--- config.mk ---
export PLATFORM = asap7
export DESIGN_NAME = memfifo_width_bridge
export DESIGN_NICKNAME = d
export VERILOG_FILES = /design/src/rtl/memfifo_width_bridge.sv
export SDC_FILE = /design/constraint.sdc
export NUM_CORES = 1
export LEC_CHECK = 0
export BUFFER_PORTS_ARGS = -buffer_cell BUFx2_ASAP7_75t_R
export CAP_MARGIN = 0
export CORE_UTILIZATION = 56
export CORNER = TC
export CTS_BUF_LIST = BUFx16f_ASAP7_75t_R
export DETAILED_ROUTE_END_ITERATION = 12
export PLACE_DENSITY_LB_ADDON = 0.05
export SKIP_CTS_REPAIR_TIMING = 1
export SYNTH_ARGS = -nofsm -noshare
export SYNTH_HDL_FRONTEND = slang
export SYNTH_SLANG_ARGS = --single-unit
--- constraint.sdc ---
# times in ps, capacitances in fF
create_clock -name ifclk -period 377 [get_ports ifclk]
set_clock_uncertainty 5 [all_clocks]
set_input_delay 37.7 -clock ifclk [delete_from_list [all_inputs] [get_ports ifclk]]
set_output_delay 37.7 -clock ifclk [all_outputs]
set_load 1 [all_outputs]
--- src/rtl/memfifo_width_bridge.sv ---
// -----------------------------------------------------------------------------
// memfifo_width_bridge
//
// Width bridge between the EZ-USB word stream (USB_WIDTH) and the DRAM FIFO
// (FIFO_WIDTH), both sides clocked by ifclk.
//
//   Host->memory : RATIO = FIFO_WIDTH/USB_WIDTH USB words are packed into one
//                  FIFO word. A flush pulse pads and commits a partial word.
//   Memory->host : FWFT FIFO words are unpacked into USB words back-to-back,
//                  with the next FIFO word popped on the last slot handshake.
//
// Parameters
//   USB_WIDTH   USB-side word width
//   FIFO_WIDTH  FIFO-side word width (integer multiple, RATIO >= 2)
//   MSB_FIRST   0: USB word k at bits [k*USB_WIDTH +: USB_WIDTH]
//               1: USB word 0 in the top slot
//   PAD_VALUE   value written into unfilled slots on flush
//
// Ports
//   ifclk, reset          clock, synchronous active-high reset
//   usb_data_out/_valid   host->FPGA words, usb_out_ready back-pressure
//   flush                 pulse, commit a partial pack word
//   fifo_data_in/_wr_en   packed word and write strobe, fifo_wr_full stalls
//   fifo_data_out         FWFT head word, fifo_rd_empty, fifo_rd_en pop
//   usb_data_in/_valid    FPGA->host words, usb_in_ready handshake
//   pack_level            USB words held on the pack side (saturates at RATIO)
//   unpack_level          USB words still to deliver from the unpack register
//   stat_*                32-bit wrapping event counters
//
// Optional feature
//   MEMFIFO_WIDTH_BRIDGE_STATS_EN: when defined the stat_* counters are built,
//   otherwise the stat_* ports are tied to 0.
// -----------------------------------------------------------------------------
module memfifo_width_bridge #(
  parameter int                   USB_WIDTH  = 16,
  parameter int                   FIFO_WIDTH = 128,
  parameter bit                   MSB_FIRST  = 1'b0,
  parameter logic [USB_WIDTH-1:0] PAD_VALUE  = '0,
  localparam int                  RATIO      = FIFO_WIDTH / USB_WIDTH,
  localparam int                  CNT_W      = (RATIO > 1) ? $clog2(RATIO) : 1,
  localparam int                  LVL_W      = $clog2(RATIO) + 1
) (
  input  logic                  ifclk,
  input  logic                  reset,
  input  logic [USB_WIDTH-1:0]  usb_data_out,
  input  logic                  usb_out_valid,
  output logic                  usb_out_ready,
  input  logic                  flush,
  output logic [FIFO_WIDTH-1:0] fifo_data_in,
  output logic                  fifo_wr_en,
  input  logic                  fifo_wr_full,
  input  logic [FIFO_WIDTH-1:0] fifo_data_out,
  input  logic                  fifo_rd_empty,
  output logic                  fifo_rd_en,
  output logic [USB_WIDTH-1:0]  usb_data_in,
  output logic                  usb_in_valid,
  input  logic                  usb_in_ready,
  output logic [LVL_W-1:0]      pack_level,
  output logic [LVL_W-1:0]      unpack_level,
  output logic [31:0]           stat_wr_words,
  output logic [31:0]           stat_rd_words,
  output logic [31:0]           stat_flushes
);

  generate
    if ((FIFO_WIDTH % USB_WIDTH) != 0 || RATIO < 2) begin : g_bad_ratio
      $error("memfifo_width_bridge: FIFO_WIDTH must be a multiple of USB_WIDTH with RATIO >= 2");
    end
  endgenerate

  // Bit offset of USB slot k inside a FIFO word.
  function automatic int slot_pos(input int k);
    return MSB_FIRST ? (RATIO - 1 - k) * USB_WIDTH : k * USB_WIDTH;
  endfunction

  // Word count clamped to one FIFO word's worth of USB words.
  function automatic logic [LVL_W-1:0] sat_level(input int words);
    if (words > RATIO) return LVL_W'(RATIO);
    return LVL_W'(words);
  endfunction

  localparam logic [CNT_W-1:0] LAST_SLOT = CNT_W'(RATIO - 1);

  // ---------------------------------------------------------------------------
  // Pack path state
  // ---------------------------------------------------------------------------
  logic [USB_WIDTH-1:0]  slot_q [RATIO];
  logic [CNT_W-1:0]      cnt_q, cnt_d;
  logic                  pend_q, pend_d;
  logic                  flush_req_q, flush_req_d;
  logic [FIFO_WIDTH-1:0] wreg_q, wreg_d;
  logic [FIFO_WIDTH-1:0] full_word, flush_word;
  logic                  accept;
  logic                  wr_fire;

  // A pending flush blocks input so the partial word cannot grow under it.
  assign usb_out_ready = !reset && !flush_req_q && (!pend_q || !fifo_wr_full);
  assign accept        = usb_out_valid && usb_out_ready;
  assign wr_fire       = !reset && pend_q && !fifo_wr_full;
  assign fifo_wr_en    = wr_fire;
  assign fifo_data_in  = reset ? '0 : wreg_q;

  // full_word merges the incoming word into slot cnt so a completing accept
  // commits without an extra cycle; flush_word pads slots cnt..RATIO-1.
  always_comb begin
    full_word  = '0;
    flush_word = '0;
    for (int k = 0; k < RATIO; k++) begin
      if (k == int'(cnt_q)) full_word[slot_pos(k) +: USB_WIDTH] = usb_data_out;
      else                  full_word[slot_pos(k) +: USB_WIDTH] = slot_q[k];
      flush_word[slot_pos(k) +: USB_WIDTH] = (k < int'(cnt_q)) ? slot_q[k] : PAD_VALUE;
    end
  end

  always_comb begin
    cnt_d       = cnt_q;
    pend_d      = pend_q;
    wreg_d      = wreg_q;
    flush_req_d = flush_req_q | flush;
    // Write first, so a reload in the same cycle wins over the clear.
    if (wr_fire) pend_d = 1'b0;
    if (accept) begin
      if (cnt_q == LAST_SLOT) begin
        wreg_d      = full_word;
        pend_d      = 1'b1;
        cnt_d       = '0;
        // A flush arriving with the completing word has nothing left to pad.
        flush_req_d = 1'b0;
      end else begin
        cnt_d = cnt_q + 1'b1;
      end
    end else if (flush_req_q && !pend_q) begin
      flush_req_d = 1'b0;
      if (cnt_q != '0) begin
        wreg_d = flush_word;
        pend_d = 1'b1;
        cnt_d  = '0;
      end
    end
  end

  always_ff @(posedge ifclk) begin
    if (reset) begin
      cnt_q       <= '0;
      pend_q      <= 1'b0;
      flush_req_q <= 1'b0;
      wreg_q      <= '0;
    end else begin
      cnt_q       <= cnt_d;
      pend_q      <= pend_d;
      flush_req_q <= flush_req_d;
      wreg_q      <= wreg_d;
    end
  end

  // Slot storage carries data only; cnt_q decides which slots are live.
  always_ff @(posedge ifclk) begin
    if (accept) slot_q[cnt_q] <= usb_data_out;
  end

  assign pack_level = reset ? '0 : sat_level(int'(cnt_q) + (pend_q ? RATIO : 0));

  // ---------------------------------------------------------------------------
  // Unpack path
  // ---------------------------------------------------------------------------
  typedef enum logic {ST_IDLE, ST_HOLD} unpack_state_t;

  unpack_state_t         state_q;
  logic [CNT_W-1:0]      idx_q;
  logic [FIFO_WIDTH-1:0] rreg_q;
  logic                  last_hs;
  logic                  rd_fire;

  // Popping on the last-slot handshake keeps usb_in_valid high across words.
  assign last_hs    = (state_q == ST_HOLD) && usb_in_ready && (idx_q == LAST_SLOT);
  assign rd_fire    = !reset && !fifo_rd_empty && ((state_q == ST_IDLE) || last_hs);
  assign fifo_rd_en = rd_fire;

  always_ff @(posedge ifclk) begin
    if (reset) begin
      state_q <= ST_IDLE;
      idx_q   <= '0;
      rreg_q  <= '0;
    end else begin
      case (state_q)
        ST_IDLE: begin
          if (rd_fire) begin
            rreg_q  <= fifo_data_out;
            idx_q   <= '0;
            state_q <= ST_HOLD;
          end
        end
        ST_HOLD: begin
          if (usb_in_ready) begin
            if (idx_q == LAST_SLOT) begin
              idx_q <= '0;
              if (rd_fire) rreg_q  <= fifo_data_out;
              else         state_q <= ST_IDLE;
            end else begin
              idx_q <= idx_q + 1'b1;
            end
          end
        end
        default: state_q <= ST_IDLE;
      endcase
    end
  end

  assign usb_in_valid = !reset && (state_q == ST_HOLD);
  assign usb_data_in  = reset ? '0 : rreg_q[slot_pos(int'(idx_q)) +: USB_WIDTH];
  assign unpack_level = (reset || state_q != ST_HOLD) ? '0 : sat_level(RATIO - int'(idx_q));

  // ---------------------------------------------------------------------------
  // Statistics
  // ---------------------------------------------------------------------------
`ifdef MEMFIFO_WIDTH_BRIDGE_STATS_EN
  logic [31:0] wr_words_q, rd_words_q, flushes_q;
  logic        flush_fire;

  // Mirrors the flush service condition in the pack next-state logic.
  assign flush_fire = !reset && flush_req_q && !pend_q && (cnt_q != '0);

  always_ff @(posedge ifclk) begin
    if (reset) begin
      wr_words_q <= '0;
      rd_words_q <= '0;
      flushes_q  <= '0;
    end else begin
      if (wr_fire)    wr_words_q <= wr_words_q + 32'd1;
      if (rd_fire)    rd_words_q <= rd_words_q + 32'd1;
      if (flush_fire) flushes_q  <= flushes_q + 32'd1;
    end
  end

  assign stat_wr_words = reset ? '0 : wr_words_q;
  assign stat_rd_words = reset ? '0 : rd_words_q;
  assign stat_flushes  = reset ? '0 : flushes_q;
`else
  assign stat_wr_words = '0;
  assign stat_rd_words = '0;
  assign stat_flushes  = '0;
`endif

endmodule

==> metrics.log, run 1 <==
INFO  metric clock-sinks = 377
INFO  metric finalInstanceArea = 292 sq um
INFO  metric setup_viol_count_final = 5
INFO  metric postRouteAntennaNets = 0
INFO  metric report.final.slew_viol_count = 0
INFO  metric cp.arrival = 337 ps
INFO  metric tritoncts = built
INFO  metric globalplace.congestion = 0.567
INFO  metric place_area = 272 sq um
INFO  metric clock_latency = 74 ps
INFO  metric post-route-util = 0.638
INFO  metric critical_path.cell_chain = BUFx6f -> BUFx12f -> NAND2x2 -> OA211x2 -> INVx1 -> AND4x1 -> AOI211x1 -> BUFx3
INFO  metric period_minus_slack = 379 ps
INFO  metric cp_num_cells = 8
INFO  metric post_synth_instance_area = 259 sq um
INFO  metric clk_path_buf_depth = 3
INFO  metric totalWireLength = 6010 um
INFO  metric cts-buffers-inserted = 21
INFO  metric area_of_combinational_cells_with_multiple_inputs = 121 sq um
INFO  metric static-leakage-power = 277 nW
INFO  metric maximum_level_of_the_cts_h_tree = 1
INFO  metric detail_route.wl_per_cell = 2.44 um
INFO  metric worst-r2r-setup-slack = 11 ps
INFO  metric netlist-cell-type-count = 32
INFO  metric core_area = 457 sq um
INFO  metric r2r-start = idx_q[1]$_SDFFE_PP0P_
INFO  metric floorplan_die_height = 23.5 um
INFO  metric fin_worst_hold_slack = 4.15 ps
INFO  metric post_synth_main_area_contributors = DFFHQNx1_ASAP7_75t_R, NOR2x1_ASAP7_75t_R, OA211x2_ASAP7_75t_R, BUFx2_ASAP7_75t_R, AO21x1_ASAP7_75t_R
INFO  metric final.fill_count = 2374
INFO  metric drc_errors_left = 0
INFO  metric grt_max_degree = 127
INFO  metric synth_top_area_share = 0.425
INFO  metric final-seq-area = 110 sq um
INFO  metric clk_pin_slew = 19 ps
INFO  metric slowest_stage = DFFHQNx2_ASAP7_75t_R
INFO  metric synth_comb_area_leader = simple AND/OR/NAND/NOR gates
INFO  metric post-route-period-util = 1.01
INFO  metric complex_gate_fraction_of_the_synthesized_area = 0.232
INFO  metric post_synth.cell_area_avg = 0.130 sq um
INFO  metric worst_ir_drop_vdd = 5.81 mV
INFO  metric worstSetupEndpoint = usb_data_in[6]
INFO  metric final.setup.tns = -6.62 ps
INFO  metric die_x_extent = 23.5 um
INFO  metric synth_warnings = 1
INFO  metric timing.critical_path.from = idx_q[1]$_SDFFE_PP0P_
INFO  metric layout-drive-gt1-share = 0.374
INFO  metric synth.ff_latch_count = 377
INFO  metric final_hold_viols = 0
INFO  metric via_count_of_the_first_global_routing_pass = 16016
INFO  metric critPathTopFamily = buffers and inverters
INFO  metric worst_slew_pin_slew = 218 ps
INFO  metric drtIter0Drc = 569
INFO  metric buffer_ports.inserted = 306
INFO  metric via_per_inst = 7.44
INFO  metric critical_path_required = 334 ps
INFO  metric syn_inst = 1989
INFO  metric timing.setup.critical_path_class = reg -> out
INFO  metric dp.final_hpwl = 4050 um
INFO  metric crit_fanout = 8
INFO  metric core.rowCount = 79
INFO  metric timing.slew.headroom = 0.320
INFO  metric area_enclosed_by_the_die_boundary = 552 sq um
INFO  metric status = complete, but fails checks
INFO  metric setup.worst_path.end_class = output port
INFO  metric grt_overflow = 0
INFO  metric ys_seq_area_frac = 0.425
INFO  metric grt_first_pass_wirelength = 8830 um
INFO  metric io-pin-count = 403
INFO  metric pre_cts_ws = 30.6 ps
INFO  metric worstSetupStartpointType = register
INFO  metric violated_checks = negative setup slack
INFO  metric post_synth_fa_ha_maj_area_fraction = 0
INFO  metric num_vias = 18358
INFO  metric layout-area-overhead-vs-synth = 12.7%
INFO  metric drv.max_cap_violation_count = 0
INFO  metric power.density_cell_area = 8860 nW/um^2
INFO  metric start_util = 0.566
INFO  metric r2r_path_end = rreg_q[20]$_SDFFE_PP0P_
INFO  metric setup_ws_final = -2.38 ps
INFO  metric track_usage = 0.122
INFO  metric post_synth_and_or_nand_nor_area_fraction = 0.233
INFO  metric critPathMaxStageDelay = 65 ps
INFO  metric worstRegToRegCells = 7
INFO  metric critical_path.n_buffers_inverters = 4
INFO  metric min_delay_worst_type = in -> reg
INFO  metric synthDominantAreaCellType = DFFHQNx1_ASAP7_75t_R
INFO  metric achievable-frequency = 2.64 GHz
INFO  metric finish.net_count = 2445
INFO  metric grt_setup_unrepaired = yes
INFO  metric n_antenna_cell = 0
INFO  metric synth_xor_area_frac = 0.00186
INFO  metric root_buffer = BUFx16f_ASAP7_75t_R
INFO  metric detail_route.first_pass.iterations = 4
flip-flops by register name, summed over array words and instances (netlist names):
name / flops
slot_q: 112
pend_q: 1
flush_req_q: 1
wreg_q: 128
cnt_q: 3
state_q: 1
idx_q: 3
rreg_q: 128
worst min-delay path by stage:
stage	startpoint	end	slack (ps)	depth (start not counted)
after floorplan	fifo_wr_full	pend_q$_SDFF_PP0_	40	2
after global placement	wreg_q[25]$_SDFFE_PP0P_	wreg_q[25]$_SDFFE_PP0P_	56	1
after detailed placement	wreg_q[19]$_SDFFE_PP0P_	wreg_q[19]$_SDFFE_PP0P_	56	1
after CTS	fifo_data_out[68]	rreg_q[68]$_SDFFE_PP0P_	-16	2
after global routing	fifo_data_out[114]	rreg_q[114]$_SDFFE_PP0P_	1	3
final	usb_data_out[15]	slot_q[0][15]$_DFFE_PP_	4	2
synthesized netlist by cell type:
cell	instances
DFFHQNx1_ASAP7_75t_R	377
BUFx2_ASAP7_75t_R	241
NOR2x1_ASAP7_75t_R	231
OA211x2_ASAP7_75t_R	163
AO21x1_ASAP7_75t_R	149
NAND2x1_ASAP7_75t_R	135
OR3x1_ASAP7_75t_R	131
INVx1_ASAP7_75t_R	109
AOI21x1_ASAP7_75t_R	65
OA21x2_ASAP7_75t_R	53
OR2x2_ASAP7_75t_R	50
AND3x1_ASAP7_75t_R	45
AND2x2_ASAP7_75t_R	41
AND4x1_ASAP7_75t_R	34
AOI211x1_ASAP7_75t_R	32
BUFx3_ASAP7_75t_R	27
OAI21x1_ASAP7_75t_R	19
AOI22x1_ASAP7_75t_R	17
BUFx6f_ASAP7_75t_R	17
AO32x1_ASAP7_75t_R	16
OA22x2_ASAP7_75t_R	15
INVx2_ASAP7_75t_R	4
AND5x2_ASAP7_75t_R	3
BUFx4f_ASAP7_75t_R	3
AND4x2_ASAP7_75t_R	2
AO31x2_ASAP7_75t_R	2
OR4x1_ASAP7_75t_R	2
XNOR2x2_ASAP7_75t_R	2
AO211x2_ASAP7_75t_R	1
NAND2x2_ASAP7_75t_R	1
TIELOx1_ASAP7_75t_R	1
XOR2x2_ASAP7_75t_R	1
layer usage:
metal / global-route usage / wire, um / vias up
M7: 0 / 0 / -
M6: 0.000666 / 0 / 0
M5: 0.0279 / 195 / 0
M4: 0.0422 / 673 / 234
M3: 0.237 / 2860 / 1160
M2: 0.293 / 2280 / 9818
M1: - / - / 7146
power breakdown:
group	internal (W)	leakage (nW)	switching, W
Combinational	0.000171	181	0.000177
Clock	0.000454	13.4	0.000429
Sequential	0.00130	83.2	0.0000518
per-stage QoR:
step	cells	power (W)
floorplan	2084	0.00167
global placement	2302	0.00171
detailed placement	2302	0.00171
CTS	2339	0.00256
global route	2466	0.00264
finish	2466	0.00258
cells by family after synthesis:
logic type | Yosys count
DFF | 377
buffers and inverters | 401
AOI/OAI and AO/OA | 532
other | 1
and+or+nand+nor | 675
xor gates and xnor gates | 3
cells in the final DEF, fill, tap and decap left out, types with 5 or more instances in the layout:
cell type             count
BUFx2_ASAP7_75t_R       416
DFFHQNx1_ASAP7_75t_R    375
NOR2x1_ASAP7_75t_R      231
OA211x2_ASAP7_75t_R     163
AO21x1_ASAP7_75t_R      149
OR3x1_ASAP7_75t_R       131
NAND2x1_ASAP7_75t_R     131
INVx1_ASAP7_75t_R       104
TIELOx1_ASAP7_75t_R      96
AOI21x1_ASAP7_75t_R      65
OA21x2_ASAP7_75t_R       53
OR2x2_ASAP7_75t_R        50
AND3x1_ASAP7_75t_R       45
AND2x2_ASAP7_75t_R       40
BUFx3_ASAP7_75t_R        36
AOI211x1_ASAP7_75t_R     32
AND4x1_ASAP7_75t_R       31
BUFx16f_ASAP7_75t_R      25
OAI21x1_ASAP7_75t_R      19
AOI22x1_ASAP7_75t_R      17
AO32x1_ASAP7_75t_R       16
OA22x2_ASAP7_75t_R       15
BUFx6f_ASAP7_75t_R       13
INVx2_ASAP7_75t_R        12
INVx3_ASAP7_75t_R         6
NAND2x2_ASAP7_75t_R       5
AND4x2_ASAP7_75t_R        5
final cells by class:
class                   count  share of cell area
repair buffers            475               0.129
inverters                 113              0.0175
multi-input cells        1210               0.416
clock buffers              24              0.0264
flip-flops and latches    377               0.377
well taps                 158              0.0158
tie cells                  96              0.0144
clock inverters            13             0.00430
worst reg2reg max path: stages, from the launching register on:
cell	delay, ps
DFFHQNx2_ASAP7_75t_R	68
BUFx3_ASAP7_75t_R	25
NOR2x1_ASAP7_75t_R	16
AND3x1_ASAP7_75t_R	35
OAI21x1_ASAP7_75t_R	22
BUFx24_ASAP7_75t_R	41
NAND2x1_ASAP7_75t_R	103
OA211x2_ASAP7_75t_R	33
No activity file was read; power rests on OpenSTA's default activity.
==> run 2: changes to the inputs <==
Settings changed: BUFFER_PORTS_ARGS -buffer_cell BUFx2_ASAP7_75t_R to -buffer_cell BUFx4_ASAP7_75t_R, RECOVER_POWER set to 50.
==> run 2 against run 1 <==
Final cell count rose by 0.53%. Sequential cell count did not move. Critical path depth did not move. Maximum frequency rose by 0.89%. Largest power group unchanged. Register-to-register slack improved by 9 ps. Clock-buffer cell count fell by 3. First-iteration DRC count fell by 9.1%. Die area did not move. Power fell by 1.9%. Combinational power rose by 6.0%. Design area rose by 3.1%. The flow now finishes without violations. Via count rose by 0.81%.
==> metrics.log, run 2 (same netlist as run 1, synthesis figures left out) <==
INFO  metric io-pin-count = 403 (unchanged)
INFO  metric grt_overflow = 0 (unchanged)
INFO  metric static-leakage-power = 300 nW (+8.1%)
INFO  metric globalplace.congestion = 0.576 (+1.6%)
INFO  metric n_antenna_cell = 0 (unchanged)
INFO  metric worstRegToRegCells = 9 (+2)
INFO  metric clk_pin_slew = 17 ps (-2 ps)
INFO  metric worstSetupStartpointType = register
INFO  metric cts-buffers-inserted = 21 (unchanged)
INFO  metric clock-sinks = 377 (unchanged)
INFO  metric via_count_of_the_first_global_routing_pass = 16229 (+1.3%)
INFO  metric track_usage = 0.124 (+0.00146)
INFO  metric final.setup.tns = 0 ps (+6.62 ps)
INFO  metric final.fill_count = 2397 (+0.97%)
INFO  metric drtIter0Drc = 517 (-9.1%)
INFO  metric finish.net_count = 2459 (+0.57%)
INFO  metric timing.slew.headroom = 0.191 (-0.129)
INFO  metric final_hold_viols = 0 (unchanged)
INFO  metric grt_setup_unrepaired = yes
INFO  metric start_util = 0.566 (unchanged)
INFO  metric r2r_path_end = rreg_q[72]$_SDFFE_PP0P_
INFO  metric critPathTopFamily = buffers and inverters
INFO  metric tritoncts = built
INFO  metric fin_worst_hold_slack = 2.77 ps (-1.37 ps)
INFO  metric final-seq-area = 110 sq um (unchanged)
INFO  metric worst_ir_drop_vdd = 5.40 mV (-7.2%)
INFO  metric area_of_combinational_cells_with_multiple_inputs = 121 sq um (-0.18%)
INFO  metric setup_viol_count_final = 0 (-5)
INFO  metric area_enclosed_by_the_die_boundary = 552 sq um (unchanged)
INFO  metric critical_path_required = 334 ps (about the same)
INFO  metric grt_max_degree = 95 (-25%)
INFO  metric critical_path.n_buffers_inverters = 4 (unchanged)
INFO  metric clk_path_buf_depth = 3 (unchanged)
INFO  metric hold_depth = 2 (unchanged)
INFO  metric final_cell_mix = DFFHQNx1_ASAP7_75t_R, BUFx4_ASAP7_75t_R, NOR2x1_ASAP7_75t_R, OA211x2_ASAP7_75t_R, AO21x1_ASAP7_75t_R
INFO  metric critPathMaxStageDelay = 58 ps (-7 ps)
INFO  metric status = finished, final reports clean
INFO  metric power.density_cell_area = 8430 nW/um^2 (-4.8%)
INFO  metric worst-r2r-setup-slack = 20 ps (+9 ps)
INFO  metric buffer_ports.inserted = 306 (unchanged)
INFO  metric registers_with_the_most_flip_flops = rreg_q (128), wreg_q (128), slot_q (112)
INFO  metric layout-area-overhead-vs-synth = 16.2%
INFO  metric num_vias = 18507 (+0.81%)
INFO  metric detail_route.first_pass.iterations = 4 (unchanged)
INFO  metric startpoint_of_the_worst_hold_path = usb_data_out[9]
INFO  metric worst_slew_pin_slew = 259 ps (+41.3 ps)
INFO  metric cp.arrival = 333 ps (-3 ps)
INFO  metric m3RoutedLength = 2920 um (+2.0%)
INFO  metric grt_first_pass_wirelength = 8900 um (+0.79%)
INFO  metric r2r-start = idx_q[1]$_SDFFE_PP0P_
INFO  metric drc_errors_left = 0 (unchanged)
INFO  metric most_common_library_cell_in_the_layout_ignoring_fill_and_taps = DFFHQNx1_ASAP7_75t_R
INFO  metric post-route-period-util = 0.997 (-0.00885)
INFO  metric core.rowCount = 79 (unchanged)
INFO  metric detail_route.wl_per_cell = 2.48 um (+1.6%)
INFO  metric setup.worst_path.end_class = output port
INFO  metric clock_latency = 73 ps (about the same)
INFO  metric dp.final_hpwl = 4160 um (+2.7%)
INFO  metric layout-drive-gt1-share = 0.374 (-0.000804)
INFO  metric route.m4.wl = 739 um (+9.8%)
INFO  metric maximum_level_of_the_cts_h_tree = 1 (unchanged)
INFO  metric min_delay_worst_type = in -> reg
INFO  metric floorplan_die_height = 23.5 um (unchanged)
INFO  metric pre_cts_ws = 31.7 ps (+1.07 ps)
INFO  metric timing.setup.critical_path_class = reg -> out
INFO  metric slowest_stage = DFFHQNx2_ASAP7_75t_R
INFO  metric drv.max_cap_violation_count = 0 (unchanged)
INFO  metric achievable-frequency = 2.66 GHz (+0.89%)
INFO  metric whs_endpoint = slot_q[0][9]$_DFFE_PP_
INFO  metric period_minus_slack = 376 ps (-3.34 ps)
INFO  metric core_area = 457 sq um (unchanged)
INFO  metric wl_m2 = 2280 um (-0.18%)
INFO  metric setup_ws_final = 0.961 ps (+3.34 ps)
INFO  metric place_area = 281 sq um (+3.4%)
INFO  metric root_buffer = BUFx16f_ASAP7_75t_R
INFO  metric report.final.slew_viol_count = 0 (unchanged)
INFO  metric totalWireLength = 6140 um (+2.1%)
INFO  metric via_per_inst = 7.47 (+0.28%)
INFO  metric postRouteAntennaNets = 0 (unchanged)
INFO  metric finalInstanceArea = 301 sq um (+3.1%)
INFO  metric die_x_extent = 23.5 um (unchanged)
INFO  metric crit_fanout = 9 (+1)
INFO  metric critical_path.cell_chain = BUFx6f -> BUFx12f -> NAND2x1 -> OA211x2 -> INVx1 -> AND4x1 -> AOI211x1 -> BUFx4
[run 2: changes by cell type in the layout (fill, tap and decap cells not counted), sizes merged]
cell / delta
BUF: +11
INV: +2
[run 2: per-stage QoR]
stage	power (W)	util	instances
finish	0.00253	0.657	2479
global route	0.00259	0.657	2479
CTS	0.00251	0.632	2343
detailed placement	0.00173	0.615	2307
global placement	0.00173	0.615	2307
floorplan	0.00167	-	2084
[run 2: power breakdown]
part | internal (W) | total, W | switching, W
Sequential | 0.00130 | 0.00135 | 0.0000521
Clock | 0.000397 | 0.000812 | 0.000415
Combinational | 0.000191 | 0.000369 | 0.000178
[run 2: cell type report]
cell class                      instances  share of cell area
Inverter                              113              0.0169
Multi-Input combinational cell       1210               0.403
Tap cell                              158              0.0153
Timing Repair Buffer                  489               0.159
Clock inverter                         15             0.00388
Sequential cell                       377               0.366
Clock buffer                           21              0.0224
Tie cell                               96              0.0140
[run 2: how the worst max path moves through the flow]
stage / from / endpoint / slack, ps / cells after the start
after floorplan: pend_q$_SDFF_PP0_ / wreg_q[12]$_SDFFE_PP0P_ / 89 / 10
after CTS: idx_q[0]$_SDFFE_PP0P_ / usb_data_in[10] / -32 / 6
after global placement: reset / wreg_q[91]$_SDFFE_PP0P_ / 35 / 7
after global routing: idx_q[1]$_SDFFE_PP0P_ / usb_data_in[14] / -7 / 8
final: idx_q[1]$_SDFFE_PP0P_ / usb_data_in[14] / 1 / 8
after detailed placement: reset / cnt_q[2]$_SDFFE_PP0P_ / 32 / 6
[run 2: metal layers]
| metal | vias up | share of wire | track usage |
|---|---|---|---|
| M1 | 7173 | - | - |
| M2 | 9902 | 0.37 | 0.296 |
| M3 | 1200 | 0.48 | 0.239 |
| M4 | 232 | 0.12 | 0.0465 |
| M5 | 0 | 0.033 | 0.0272 |
| M6 | 0 | 0 | 0 |
| M7 | - | 0 | 0 |
==> run 3: changes to the inputs <==
Settings changed: CORE_MARGIN set to 1.5, GPL_TIMING_DRIVEN set to 0, SETUP_SLACK_MARGIN set to 10.0.
==> run 3 against run 2 <==
Design area rose by 5.2%. Power is 3.5% higher. Sequential share of layout area down 1.8 points. Worst setup slack got worse by 0.15 ps. Final cell count grew 8.8%. Largest power group unchanged.
==> metrics.log, run 3 (same netlist as run 1, synthesis figures left out) <==
INFO  metric status = finished, final reports clean
INFO  metric final_cell_mix = DFFHQNx1_ASAP7_75t_R, BUFx2_ASAP7_75t_R, BUFx4_ASAP7_75t_R, NOR2x1_ASAP7_75t_R, OA211x2_ASAP7_75t_R
INFO  metric slowest_stage = DFFHQNx1_ASAP7_75t_R
INFO  metric critPathTopFamily = buffers and inverters
INFO  metric dominant_cell_type_by_count_on_the_critical_path = BUFx6f_ASAP7_75t_R
INFO  metric area_enclosed_by_the_die_boundary = 600 sq um (+8.7%)
INFO  metric core.rowCount = 79 (unchanged)
INFO  metric final_hold_viols = 0 (unchanged)
INFO  metric finish.net_count = 2675 (+8.8%)
INFO  metric critical_path_required = 334 ps (about the same)
INFO  metric grt_setup_unrepaired = yes
INFO  metric n_antenna_cell = 0 (unchanged)
INFO  metric cts-buffers-inserted = 21 (unchanged)
INFO  metric registers_with_the_most_flip_flops = rreg_q (128), wreg_q (128), slot_q (112)
INFO  metric crit_fanout = 9 (unchanged)
INFO  metric period_minus_slack = 376 ps (+0.150 ps)
INFO  metric core_area = 457 sq um (unchanged)
INFO  metric report.final.slew_viol_count = 0 (unchanged)
INFO  metric root_buffer = BUFx16f_ASAP7_75t_R
INFO  metric worst_ir_drop_vdd = 6.43 mV (+19%)
INFO  metric post-route-util = 0.691 (+0.0340)
INFO  metric globalplace.congestion = 0.652 (+13%)
INFO  metric timing.setup.critical_path_class = reg -> out
INFO  metric setup_viol_count_final = 0 (unchanged)
INFO  metric grt_first_pass_wirelength = 9920 um (+12%)
INFO  metric tritoncts = built
INFO  metric via_per_inst = 7.28 (-2.5%)
INFO  metric drtIter0Drc = 499 (-3.5%)
INFO  metric clk_pin_slew = 19 ps (+2 ps)
INFO  metric timing.slew.headroom = 0.755 (+0.564)
INFO  metric track_usage = 0.132 (+0.00788)
INFO  metric achievable-frequency = 2.66 GHz (about the same)
INFO  metric clock_latency = 77 ps (+4 ps)
INFO  metric critical_path.cell_chain = BUFx6f -> BUFx6f -> NAND2x1 -> OA211x2 -> INVx1 -> AND4x1 -> AOI211x1 -> BUFx4f
INFO  metric critPathMaxStageDelay = 56 ps (-2 ps)
INFO  metric dp.final_hpwl = 5280 um (+27%)
INFO  metric dpl.cell_count = 2531 (+9.7%)
INFO  metric drv.max_cap_violation_count = 0 (unchanged)
INFO  metric clk_path_buf_depth = 3 (unchanged)
INFO  metric layout-drive-gt1-share = 0.429 (+0.0554)
INFO  metric final.setup.tns = 0 ps (unchanged)
INFO  metric postRouteAntennaNets = 0 (unchanged)
INFO  metric grt_max_degree = 25 (-74%)
INFO  metric drc_errors_left = 0 (unchanged)
INFO  metric min_delay_worst_type = in -> reg
INFO  metric place_area = 297 sq um (+5.6%)
INFO  metric layout-area-overhead-vs-synth = 22.2%
INFO  metric post-route-period-util = 0.998 (about the same)
INFO  metric num_vias = 19637 (+6.1%)
INFO  metric detail_route.first_pass.iterations = 4 (unchanged)
INFO  metric clock-sinks = 377 (unchanged)
INFO  metric final_cell_count_no_fill = 2697 (+8.8%)
INFO  metric most_common_library_cell_in_the_layout_ignoring_fill_and_taps = DFFHQNx1_ASAP7_75t_R
INFO  metric die_x_extent = 24.5 um (+4.3%)
INFO  metric io-pin-count = 403 (unchanged)
INFO  metric totalWireLength = 6960 um (+13%)
INFO  metric cp.arrival = 333 ps (about the same)
INFO  metric maximum_level_of_the_cts_h_tree = 1 (unchanged)
INFO  metric setup.worst_path.end_class = output port
INFO  metric critical_path.n_buffers_inverters = 4 (unchanged)
INFO  metric via_count_of_the_first_global_routing_pass = 17279 (+6.5%)
INFO  metric static-leakage-power = 325 nW (+8.5%)
INFO  metric worstSetupStartpointType = register
INFO  metric worst_slew_pin_slew = 78.4 ps (-181 ps)
INFO  metric start_util = 0.566 (unchanged)
INFO  metric floorplan_die_height = 24.5 um (+4.3%)
INFO  metric buffer_ports.inserted = 289 (-5.6%)
INFO  metric finalInstanceArea = 316 sq um (+5.2%)
INFO  metric detail_route.wl_per_cell = 2.58 um (+4.2%)
INFO  metric power.density_cell_area = 8300 nW/um^2 (-1.6%)
INFO  metric grt_overflow = 0 (unchanged)
[run 3: changes by cell type in the layout (fill, tap and decap cells not counted), sizes merged]
| cell | before | now |
|---|---|---|
| BUF | 510 | 728 |
| CKINVDC | 1 | 0 |
| INV | 127 | 128 |
[run 3: cell type report]
type / instances / area [sq um]
Buffer: 286 / 23.4
Clock buffer: 23 / 7.38
Clock inverter: 15 / 1.08
Fill cell: 2371 / 141
Inverter: 113 / 5.10
Multi-Input combinational cell: 1210 / 121
Sequential cell: 377 / 110
Tap cell: 158 / 4.61
Tie cell: 96 / 4.20
Timing Repair Buffer: 419 / 39.3
[run 3: power by group]
part,internal (W),switching [W],leakage (nW),total (W)
Clock,0.000435,0.000429,12.9,0.000864
Sequential,0.00130,0.0000519,83.1,0.00135
Combinational,0.000211,0.000194,229,0.000405
Total,0.00195,0.000675,325,0.00262
[run 3: stage by stage]
stage                     power [W]  hold WS, ps  setup slack (ps)
after global routing        0.00268         1.28             -7.34
after detailed placement    0.00176         55.2              28.2
after floorplan             0.00167         40.0              88.7
after global placement      0.00176         55.5              27.5
final                       0.00262         3.30             0.811
after CTS                   0.00259        -13.7             -57.7
[run 3: worst register-to-register path, delay by kind of cell (launching register included)]
family                 cells  stage delay [ps]
buffers and inverters      5              159
DFF                        1               50
AOI/OAI and AO/OA          1               13
and+or+nand+nor            3               96
[run 3: worst paths after layout]
| path | slack (ps) | to | startpoint | cells past startpoint |
|---|---|---|---|---|
| max | 0.8 | usb_data_in[11] | idx_q[1]$_SDFFE_PP0P_ | 8 |
| min | 3 | slot_q[5][5]$_DFFE_PP_ | usb_data_out[5] | 2 |
| max reg2reg | 37 | wreg_q[90]$_SDFFE_PP0P_ | cnt_q[1]$_SDFFE_PP0P_ | 9 |
| min reg2reg | 55 | wreg_q[29]$_SDFFE_PP0P_ | wreg_q[29]$_SDFFE_PP0P_ | 1 |
[run 3: metal layers]
metal,vias to the layer above,global-route usage,routed length [um]
M1,7607,-,-
M2,10308,0.288,2350
M3,1437,0.260,3290
M4,283,0.0590,964
M5,2,0.0399,355
M6,0,0,0
M7,-,0,0
